[src/rtl/cam_pkg.sv]
// cam_pkg: shared constants, FSM encoding and pixel conversion for the
// OV7670 capture path (QQVGA RGB444 frame buffer writer).
package cam_pkg;

  localparam int CAM_SCREEN_X = 160;                        // pixels per line
  localparam int CAM_SCREEN_Y = 120;                        // lines per frame
  localparam int IMA_SIZE     = CAM_SCREEN_X * CAM_SCREEN_Y;
  localparam int AW           = 15;                         // ceil(log2(IMA_SIZE))
  localparam int DW           = 12;                         // RGB444

  typedef enum logic [1:0] {
    WAIT_FRAME = 2'd0,
    FRAME_IDLE = 2'd1,
    CAPTURE    = 2'd2
  } cam_state_e;

  // Keep the top 4 bits of each RGB565 channel.
  // hi = R4..R0 G5..G3, lo = G2..G0 B4..B0.
  function automatic logic [DW-1:0] rgb565_to_rgb444(input logic [7:0] hi,
                                                     input logic [7:0] lo);
    return {hi[7:4], hi[2:0], lo[7], lo[4:1]};
  endfunction

endpackage

[src/rtl/cam_capture_rgb444.sv]
// cam_capture_rgb444: OV7670 byte stream -> RGB444 frame-buffer writes.
// Ports:
//   clk, rst              capture clock (CAM_pclk), synchronous active-high reset
//   CAM_px_data[7:0]      camera byte
//   CAM_href, CAM_vsync   line-valid / vertical sync from the sensor
//   DP_RAM_regW           write strobe, one cycle per stored pixel
//   DP_RAM_addr_in[AW-1:0]  linear address row*CAM_SCREEN_X + col
//   DP_RAM_data_in[DW-1:0]  {R[3:0],G[3:0],B[3:0]}
//   frame_done            one-cycle pulse when a frame ends
//   line_err              sticky per frame: a line had the wrong byte count
module cam_capture_rgb444
  import cam_pkg::*;
#(
  parameter int AW           = cam_pkg::AW,
  parameter int DW           = cam_pkg::DW,
  parameter int CAM_SCREEN_X = cam_pkg::CAM_SCREEN_X,
  parameter int CAM_SCREEN_Y = cam_pkg::CAM_SCREEN_Y
) (
  input  logic          clk,
  input  logic          rst,
  input  logic [7:0]    CAM_px_data,
  input  logic          CAM_href,
  input  logic          CAM_vsync,
  output logic          DP_RAM_regW,
  output logic [AW-1:0] DP_RAM_addr_in,
  output logic [DW-1:0] DP_RAM_data_in,
  output logic          frame_done,
  output logic          line_err
);

  localparam int CW = $clog2(CAM_SCREEN_X + 1);
  localparam int RW = $clog2(CAM_SCREEN_Y + 1);
  localparam logic [CW-1:0] COL_MAX   = CW'(CAM_SCREEN_X);
  localparam logic [RW-1:0] ROW_MAX   = RW'(CAM_SCREEN_Y);
  localparam logic [AW-1:0] LINE_STEP = AW'(CAM_SCREEN_X);

  cam_state_e    state_q, state_d;
  logic          vsync_d_q;
  logic [AW-1:0] wr_ptr_q, wr_ptr_d;
  logic [AW-1:0] row_base_q, row_base_d;   // row*CAM_SCREEN_X without a multiplier
  logic [RW-1:0] row_q, row_d;
  logic [CW-1:0] col_q, col_d;
  logic          phase_q, phase_d;         // 1: high byte held, waiting for low byte
  logic          long_q, long_d;           // line delivered more than CAM_SCREEN_X pixels
  logic [7:0]    hi_q, hi_d;
  logic          regw_q, regw_d;
  logic [AW-1:0] addr_q, addr_d;
  logic [DW-1:0] data_q, data_d;
  logic          frame_done_q, frame_done_d;
  logic          line_err_q, line_err_d;
  logic          start_of_frame;

  assign start_of_frame = vsync_d_q & ~CAM_vsync;

  // Next-state and registered-output computation for the capture FSM.
  always_comb begin
    state_d      = state_q;
    wr_ptr_d     = wr_ptr_q;
    row_base_d   = row_base_q;
    row_d        = row_q;
    col_d        = col_q;
    phase_d      = phase_q;
    long_d       = long_q;
    hi_d         = hi_q;
    regw_d       = 1'b0;
    addr_d       = addr_q;
    data_d       = data_q;
    frame_done_d = 1'b0;
    line_err_d   = line_err_q;

    case (state_q)
      WAIT_FRAME: begin
        if (start_of_frame) begin
          state_d    = FRAME_IDLE;
          wr_ptr_d   = '0;
          row_base_d = '0;
          row_d      = '0;
          phase_d    = 1'b0;
          line_err_d = 1'b0;
        end else begin
          state_d = WAIT_FRAME;
        end
      end

      FRAME_IDLE: begin
        if (CAM_vsync) begin
          state_d      = WAIT_FRAME;
          frame_done_d = 1'b1;
        end else if (CAM_href) begin
          state_d = CAPTURE;
          col_d   = '0;
          long_d  = 1'b0;
          hi_d    = CAM_px_data;
          phase_d = 1'b1;
        end else begin
          state_d = FRAME_IDLE;
        end
      end

      CAPTURE: begin
        if (CAM_vsync) begin
          // Sync wins over href: abandon the partial line.
          state_d      = WAIT_FRAME;
          frame_done_d = 1'b1;
          phase_d      = 1'b0;
          if ((col_q != '0) || phase_q) begin
            line_err_d = 1'b1;
          end else begin
            line_err_d = line_err_q;
          end
        end else if (CAM_href) begin
          if (!phase_q) begin
            hi_d    = CAM_px_data;
            phase_d = 1'b1;
          end else begin
            if ((col_q < COL_MAX) && (row_q < ROW_MAX)) begin
              regw_d   = 1'b1;
              addr_d   = wr_ptr_q;
              data_d   = rgb565_to_rgb444(hi_q, CAM_px_data);
              wr_ptr_d = wr_ptr_q + AW'(1);
            end else begin
              wr_ptr_d = wr_ptr_q;
            end
            // col saturates, so remember separately that the line overran.
            if (col_q < COL_MAX) begin
              col_d = col_q + CW'(1);
            end else begin
              long_d = 1'b1;
            end
            phase_d = 1'b0;
          end
        end else begin
          state_d = FRAME_IDLE;
          phase_d = 1'b0;
          if ((col_q != COL_MAX) || phase_q || long_q) begin
            line_err_d = 1'b1;
          end else begin
            line_err_d = line_err_q;
          end
          // Realign to the next row base so a short/long line cannot skew later rows.
          if (row_q < ROW_MAX) begin
            row_d      = row_q + RW'(1);
            row_base_d = row_base_q + LINE_STEP;
            wr_ptr_d   = row_base_q + LINE_STEP;
          end else begin
            row_d = row_q;
          end
        end
      end

      default: begin
        state_d = WAIT_FRAME;
      end
    endcase
  end

  // State and output registers with synchronous reset.
  always_ff @(posedge clk) begin
    if (rst) begin
      state_q      <= WAIT_FRAME;
      vsync_d_q    <= 1'b0;
      wr_ptr_q     <= '0;
      row_base_q   <= '0;
      row_q        <= '0;
      col_q        <= '0;
      phase_q      <= 1'b0;
      long_q       <= 1'b0;
      hi_q         <= 8'd0;
      regw_q       <= 1'b0;
      addr_q       <= '0;
      data_q       <= '0;
      frame_done_q <= 1'b0;
      line_err_q   <= 1'b0;
    end else begin
      state_q      <= state_d;
      vsync_d_q    <= CAM_vsync;
      wr_ptr_q     <= wr_ptr_d;
      row_base_q   <= row_base_d;
      row_q        <= row_d;
      col_q        <= col_d;
      phase_q      <= phase_d;
      long_q       <= long_d;
      hi_q         <= hi_d;
      regw_q       <= regw_d;
      addr_q       <= addr_d;
      data_q       <= data_d;
      frame_done_q <= frame_done_d;
      line_err_q   <= line_err_d;
    end
  end

  assign DP_RAM_regW    = regw_q;
  assign DP_RAM_addr_in = addr_q;
  assign DP_RAM_data_in = data_q;
  assign frame_done     = frame_done_q;
  assign line_err       = line_err_q;

endmodule

[config.mk]
export PLATFORM = ihp-sg13g2
export DESIGN_NAME = cam_capture_rgb444
export DESIGN_NICKNAME = d
export VERILOG_FILES = /design/src/rtl/cam_pkg.sv /design/src/rtl/cam_capture_rgb444.sv
export SDC_FILE = /design/constraint.sdc
export NUM_CORES = 1
export LEC_CHECK = 0
export BUFFER_PORTS_ARGS = -buffer_cell sg13g2_buf_2
export CORE_ASPECT_RATIO = 1.4
export CORE_UTILIZATION = 45
export DETAILED_ROUTE_END_ITERATION = 8
export SYNTH_ARGS = -nofsm -noshare
export SYNTH_HDL_FRONTEND = slang
export SYNTH_SLANG_ARGS = --single-unit
[constraint.sdc]
create_clock -name clk -period 1.74 [get_ports clk]
set_clock_uncertainty 0.05 [all_clocks]
set_input_delay 0.261 -clock clk [delete_from_list [all_inputs] [get_ports clk]]
set_output_delay 0.261 -clock clk [all_outputs]
set_load 0.1 [all_outputs]
# Word level (Yosys, flattened, before mapping)
# Cells that the tools add are included.
[classes]
add_sub_neg = 4
n_lt_le_gt_ge = 2
eq_ne = 20
n_mux = 55
bitwise_logic = 6
n_reduce_logical = 20
[ops]
columns = ["operator", "count"]
rows = [
  ["$mux W15", 8],
  ["$mux W8", 11],
  ["$pmux W15 S2", 2],
  ["$pmux W8 S2", 2],
  ["$mux W7", 4],
  ["$ne A2 B2 Y1 const B", 11],
  ["$mux W1", 19],
  ["$ne A3 B3 Y1 const B", 6],
  ["$add A15 B1 Y15 const B", 1],
  ["$add A15 B8 Y15 const B", 1],
  ["$reduce_and A5 Y1", 3],
  ["$pmux W7 S2", 1],
  ["$reduce_and A7 Y1", 2],
  ["$reduce_and A6 Y1", 2],
  ["$add A8 B1 Y8 const B", 1],
  ["$lt A8 B8 Y1 const B", 1],
  ["$mux W2", 4],
  ["$ne A8 B8 Y1 const B", 1],
  ["$reduce_bool A8 Y1", 1],
  ["$add A7 B1 Y7 const B", 1],
  ["$lt A7 B7 Y1 const B", 1],
  ["$pmux W2 S3", 1],
  ["$not A1 Y1", 5],
  ["$reduce_or A5 Y1", 1],
  ["other kinds (12)", 17],
]
[word_totals]
regBits = 88
input_bits = 12
out_inout_bits = 30
elab_cells = 121

# Logic depth before layout (Yosys ltp)
[logic_depth]
depth_word = 7
ltp_mapped = 9
mapped_depth_nobuf = 6

# Worst setup path before layout
# Ideal clock, no wire load.
[synth_path]
kind = "input-to-reg"
startpoint = "in CAM_href"
endpoint = "reg addr_q[10] (netlist: DP_RAM_addr_in[10])"
setup_time_ps = 126
t_arrival_ps = 1109
required_time_ps = 1564
setup_slack_ps = 455
path_stages = 9
path_buffers = 4
cell_sequence = "buf_2 nand3b_1 buf_2 nand2b_1 or4_1 buf_4 buf_4 nand2_1 a21oi_1"
[synth_between]
elab_chain_cells = 1
[synth_lines]
columns = ["element", "line", "rtl"]
rows = [
  ["start, declared", "cam_capture_rgb444.sv:22", "input logic CAM_href,"],
  ["$reduce_and A5 Y1 (no line)", "--", ""],
  ["end signal, assigned", "cam_capture_rgb444.sv:185", "addr_q <= addr_d;"],
  ["end, declared", "cam_capture_rgb444.sv:47", "logic [AW-1:0] addr_q, addr_d;"],
]
# Every way passes these cells.
# A chain may end at the register's enable or synchronous reset.

# Worst setup path after layout
[layout_path]
startpoint = "reg col_q[5]"
endpoint = "reg wr_ptr_q[9]"
[layout_between]
elab_chain_cells = 4
[layout_lines]
columns = ["element", "line", "rtl"]
rows = [
  ["start, declared", "cam_capture_rgb444.sv:42", "logic [CW-1:0] col_q, col_d;"],
  ["start signal, assigned", "cam_capture_rgb444.sv:180", "col_q <= col_d;"],
  ["$lt A8 B8 Y1", "cam_capture_rgb444.sv:116", "if ((col_q < COL_MAX) && (row_q < ROW_MAX)) begin"],
  ["$logic_and A1 B1 Y1", "cam_capture_rgb444.sv:116", ""],
  ["$ne A3 B3 Y1 (no line)", "--", ""],
  ["$reduce_and A6 Y1 (no line)", "--", ""],
  ["end signal, assigned", "cam_capture_rgb444.sv:177", "wr_ptr_q <= wr_ptr_d;"],
  ["end, declared", "cam_capture_rgb444.sv:39", "logic [AW-1:0] wr_ptr_q, wr_ptr_d;"],
]
# Every way passes these cells.

==> out/metrics.cfg <==
[status]
outcome = complete, but fails checks
violations = fanout limit

[detailed_routing]
antenna_left = 0
first_pass_iters = 5
wl_per_cell_um = 21.2
viasPerCell = 5.77
drc_errors = 0
dr.first_iter.drc_count = 264
dr_total_vias = 3898
finalWirelength_mm = 14.4

[setup_path]
r2r-start = col_q[5]$_SDFFE_PP0P_
critical_path_class = register to register
crit_start = col_q[5]$_SDFFE_PP0P_
required_ns = 1.86
crit_path_end_kind = register
critPathMaxFanout = 7
startpoint_type = register
arrival_ns = 1.68

[grt]
overflow = 0
first_global_vias = 3836
grt_max_degree = 17
antenna_found_initial = 0
grt_pass1_wl_mm = 23.3
grt_usage_pct = 6.94

[yosys]
synth_cell_types = 37
synth_top_cell_area_share_pct = 49.1
synthTopCellsByCount = dfrbpq_1, nand2_1, a21oi_1
yosysTopAreaCell = dfrbpq_1
synth_seq_cells = 82
seq_area_frac_synth_pct = 49.1
synth_area_leaders = dfrbpq_1, a21oi_1, nand2_1
yosysWarnings = 1
synth_cells = 525
ys.flop_type = dfrbpq_1
synth_most_common_cell = dfrbpq_1
synth_area_um2 = 8180
avgSynthCellArea_um2 = 15.6

[clocking]
cts_buffers = 17
htreeDepth = 4
cts-root-buf = buf_8
cts.path.max_buffers = 2
clkTransAtPathRegs_ns = 0.03
clock-sinks = 82
cts_tree = built
cts_setup_buffers = 0
cts-resized-gates = 0
clock_latency_ns = 0.30
hold_buffers = 0

[floorplan]
core_region_area_um2 = 17600
core.rowCount = 41
die_w_um = 149
boundaryPins = 42
fp.dieArea_um2 = 29000
tap_cells = 0
start_util_pct = 46.6
die_h_um = 195

[timing]
finalSetupViolCount = 0
drv_fanout = 1
tns_ns = 0
fin_hold_ws_ns = 0.0904
drv_slew = 0
fmax_ghz = 0.642
hold_viol = 0
worst_slack_ns = 0.182
period_needed_ns = 1.56
grt_setup_unrepaired = no
max_slew_margin_pct = 86.3
fin_crit_sh_pct = 89.5
worst_slew_pin_slew_ns = 0.344

[power]
power.density_nw_per_um2 = 479
irDropWorstVdd_mv = 8.24
p_leak_nw = 525

[final_layout]
finalNetCount = 676
area_delta_synth_final_pct = 19.9
seqCellArea_um2 = 4020
n_antenna_cell = 0
final_layout_size_suffix_gt1_share_pct = 10.4
fillers = 1001
multi_input_area_um2 = 3620
design_area_um2 = 9810

[placement]
dp_slack_ns = 0.191
portBuffers = 41
place_congestion = 0.442
placed_area_um2 = 8980
hpwl_mm = 10.9

[min_path]
hp-start = CAM_px_data[3]
hold_path_class = input pin to register

[flow_run]
cap_violations = 0

through the flow:
step,utilization [%],power [mW],std cells
final,55.9,4.70,676
after detailed placement,51.2,2.69,645
after global placement,51.2,2.69,645
after CTS,55.9,4.74,676
after global routing,55.9,4.83,676
after floorplan,-,2.67,606
metal layers:
| layer | vias up | GRT usage (%) | routed length [um] |
|---|---|---|---|
| Metal1 | 2073 | - | - |
| Metal2 | 1730 | 18.5 | 8200 |
| Metal3 | 92 | 9.82 | 5600 |
| Metal4 | 3 | 0.244 | 533 |
| Metal5 | - | 0 | 23 |
layout by cell type, fill, tap and decap left out, drive strengths merged, types with 6 or more instances in the layout:
cell type	instances
buf	98
dfrbpq	82
tiehi	82
nand2	80
a21oi	67
o21ai	45
nor2	43
inv	28
nand3	21
and2	18
nor3	18
nand2b	12
mux2	11
a22oi	11
nor2b	11
nand3b	8
nand4	6
logic make-up after synthesis:
group / after synthesis / share of synthesized area [%]
buf+inv: 56 / 6.48
simple gates: 235 / 25.0
other cells: 1 / 0.0888
flops: 82 / 49.1
mux: 11 / 2.44
compound gates: 131 / 15.3
xor+xnor: 9 / 1.60
critical path, cell delays in order (launching register included):
cell and delay (ns):
dfrbpq_1 0.21, o21ai_1 0.31, nor2_2 0.10, o21ai_1 0.24, nand2_2 0.18, buf_1 0.16, o21ai_1 0.11, a21oi_1 0.07
registers in the layout, indices dropped and copies added (netlist names), 2 cells and up:
| name | cells |
|---|---|
| wr_ptr_q | 15 |
| col_q | 8 |
| state_q | 2 |
| DP_RAM_data_in | 12 |
| row_q | 7 |
| DP_RAM_addr_in | 15 |
| row_base_q | 10 |
| hi_q | 7 |
path summary, 6_finish.rpt:
path                                          to  slack [ns]  depth (start not counted)
hold reg to reg   DP_RAM_data_in[8]$_SDFFE_PP0P_        0.24                          2
setup / recovery        wr_ptr_q[9]$_SDFFE_PP0P_        0.18                          7
hold / removal    DP_RAM_data_in[2]$_SDFFE_PP0P_        0.09                          3
setup reg to reg        wr_ptr_q[9]$_SDFFE_PP0P_        0.18                          7
cell type report:
class / instances / share of cell area, %
multi-input cells: 386 / 36.9
inverters: 14 / 0.814
clock inverters: 14 / 0.777
flip-flops and latches: 82 / 41.0
repair buffers: 81 / 6.79
clock buffers: 17 / 7.64
tie cells: 82 / 6.07
power breakdown:
group	internal, mW	switching, mW	total, mW
registers	2.56	0.00455	2.56
clock network	1.40	0.625	2.02
logic	0.0303	0.0799	0.110
Note: power is estimated with default switching activity, not from simulation.
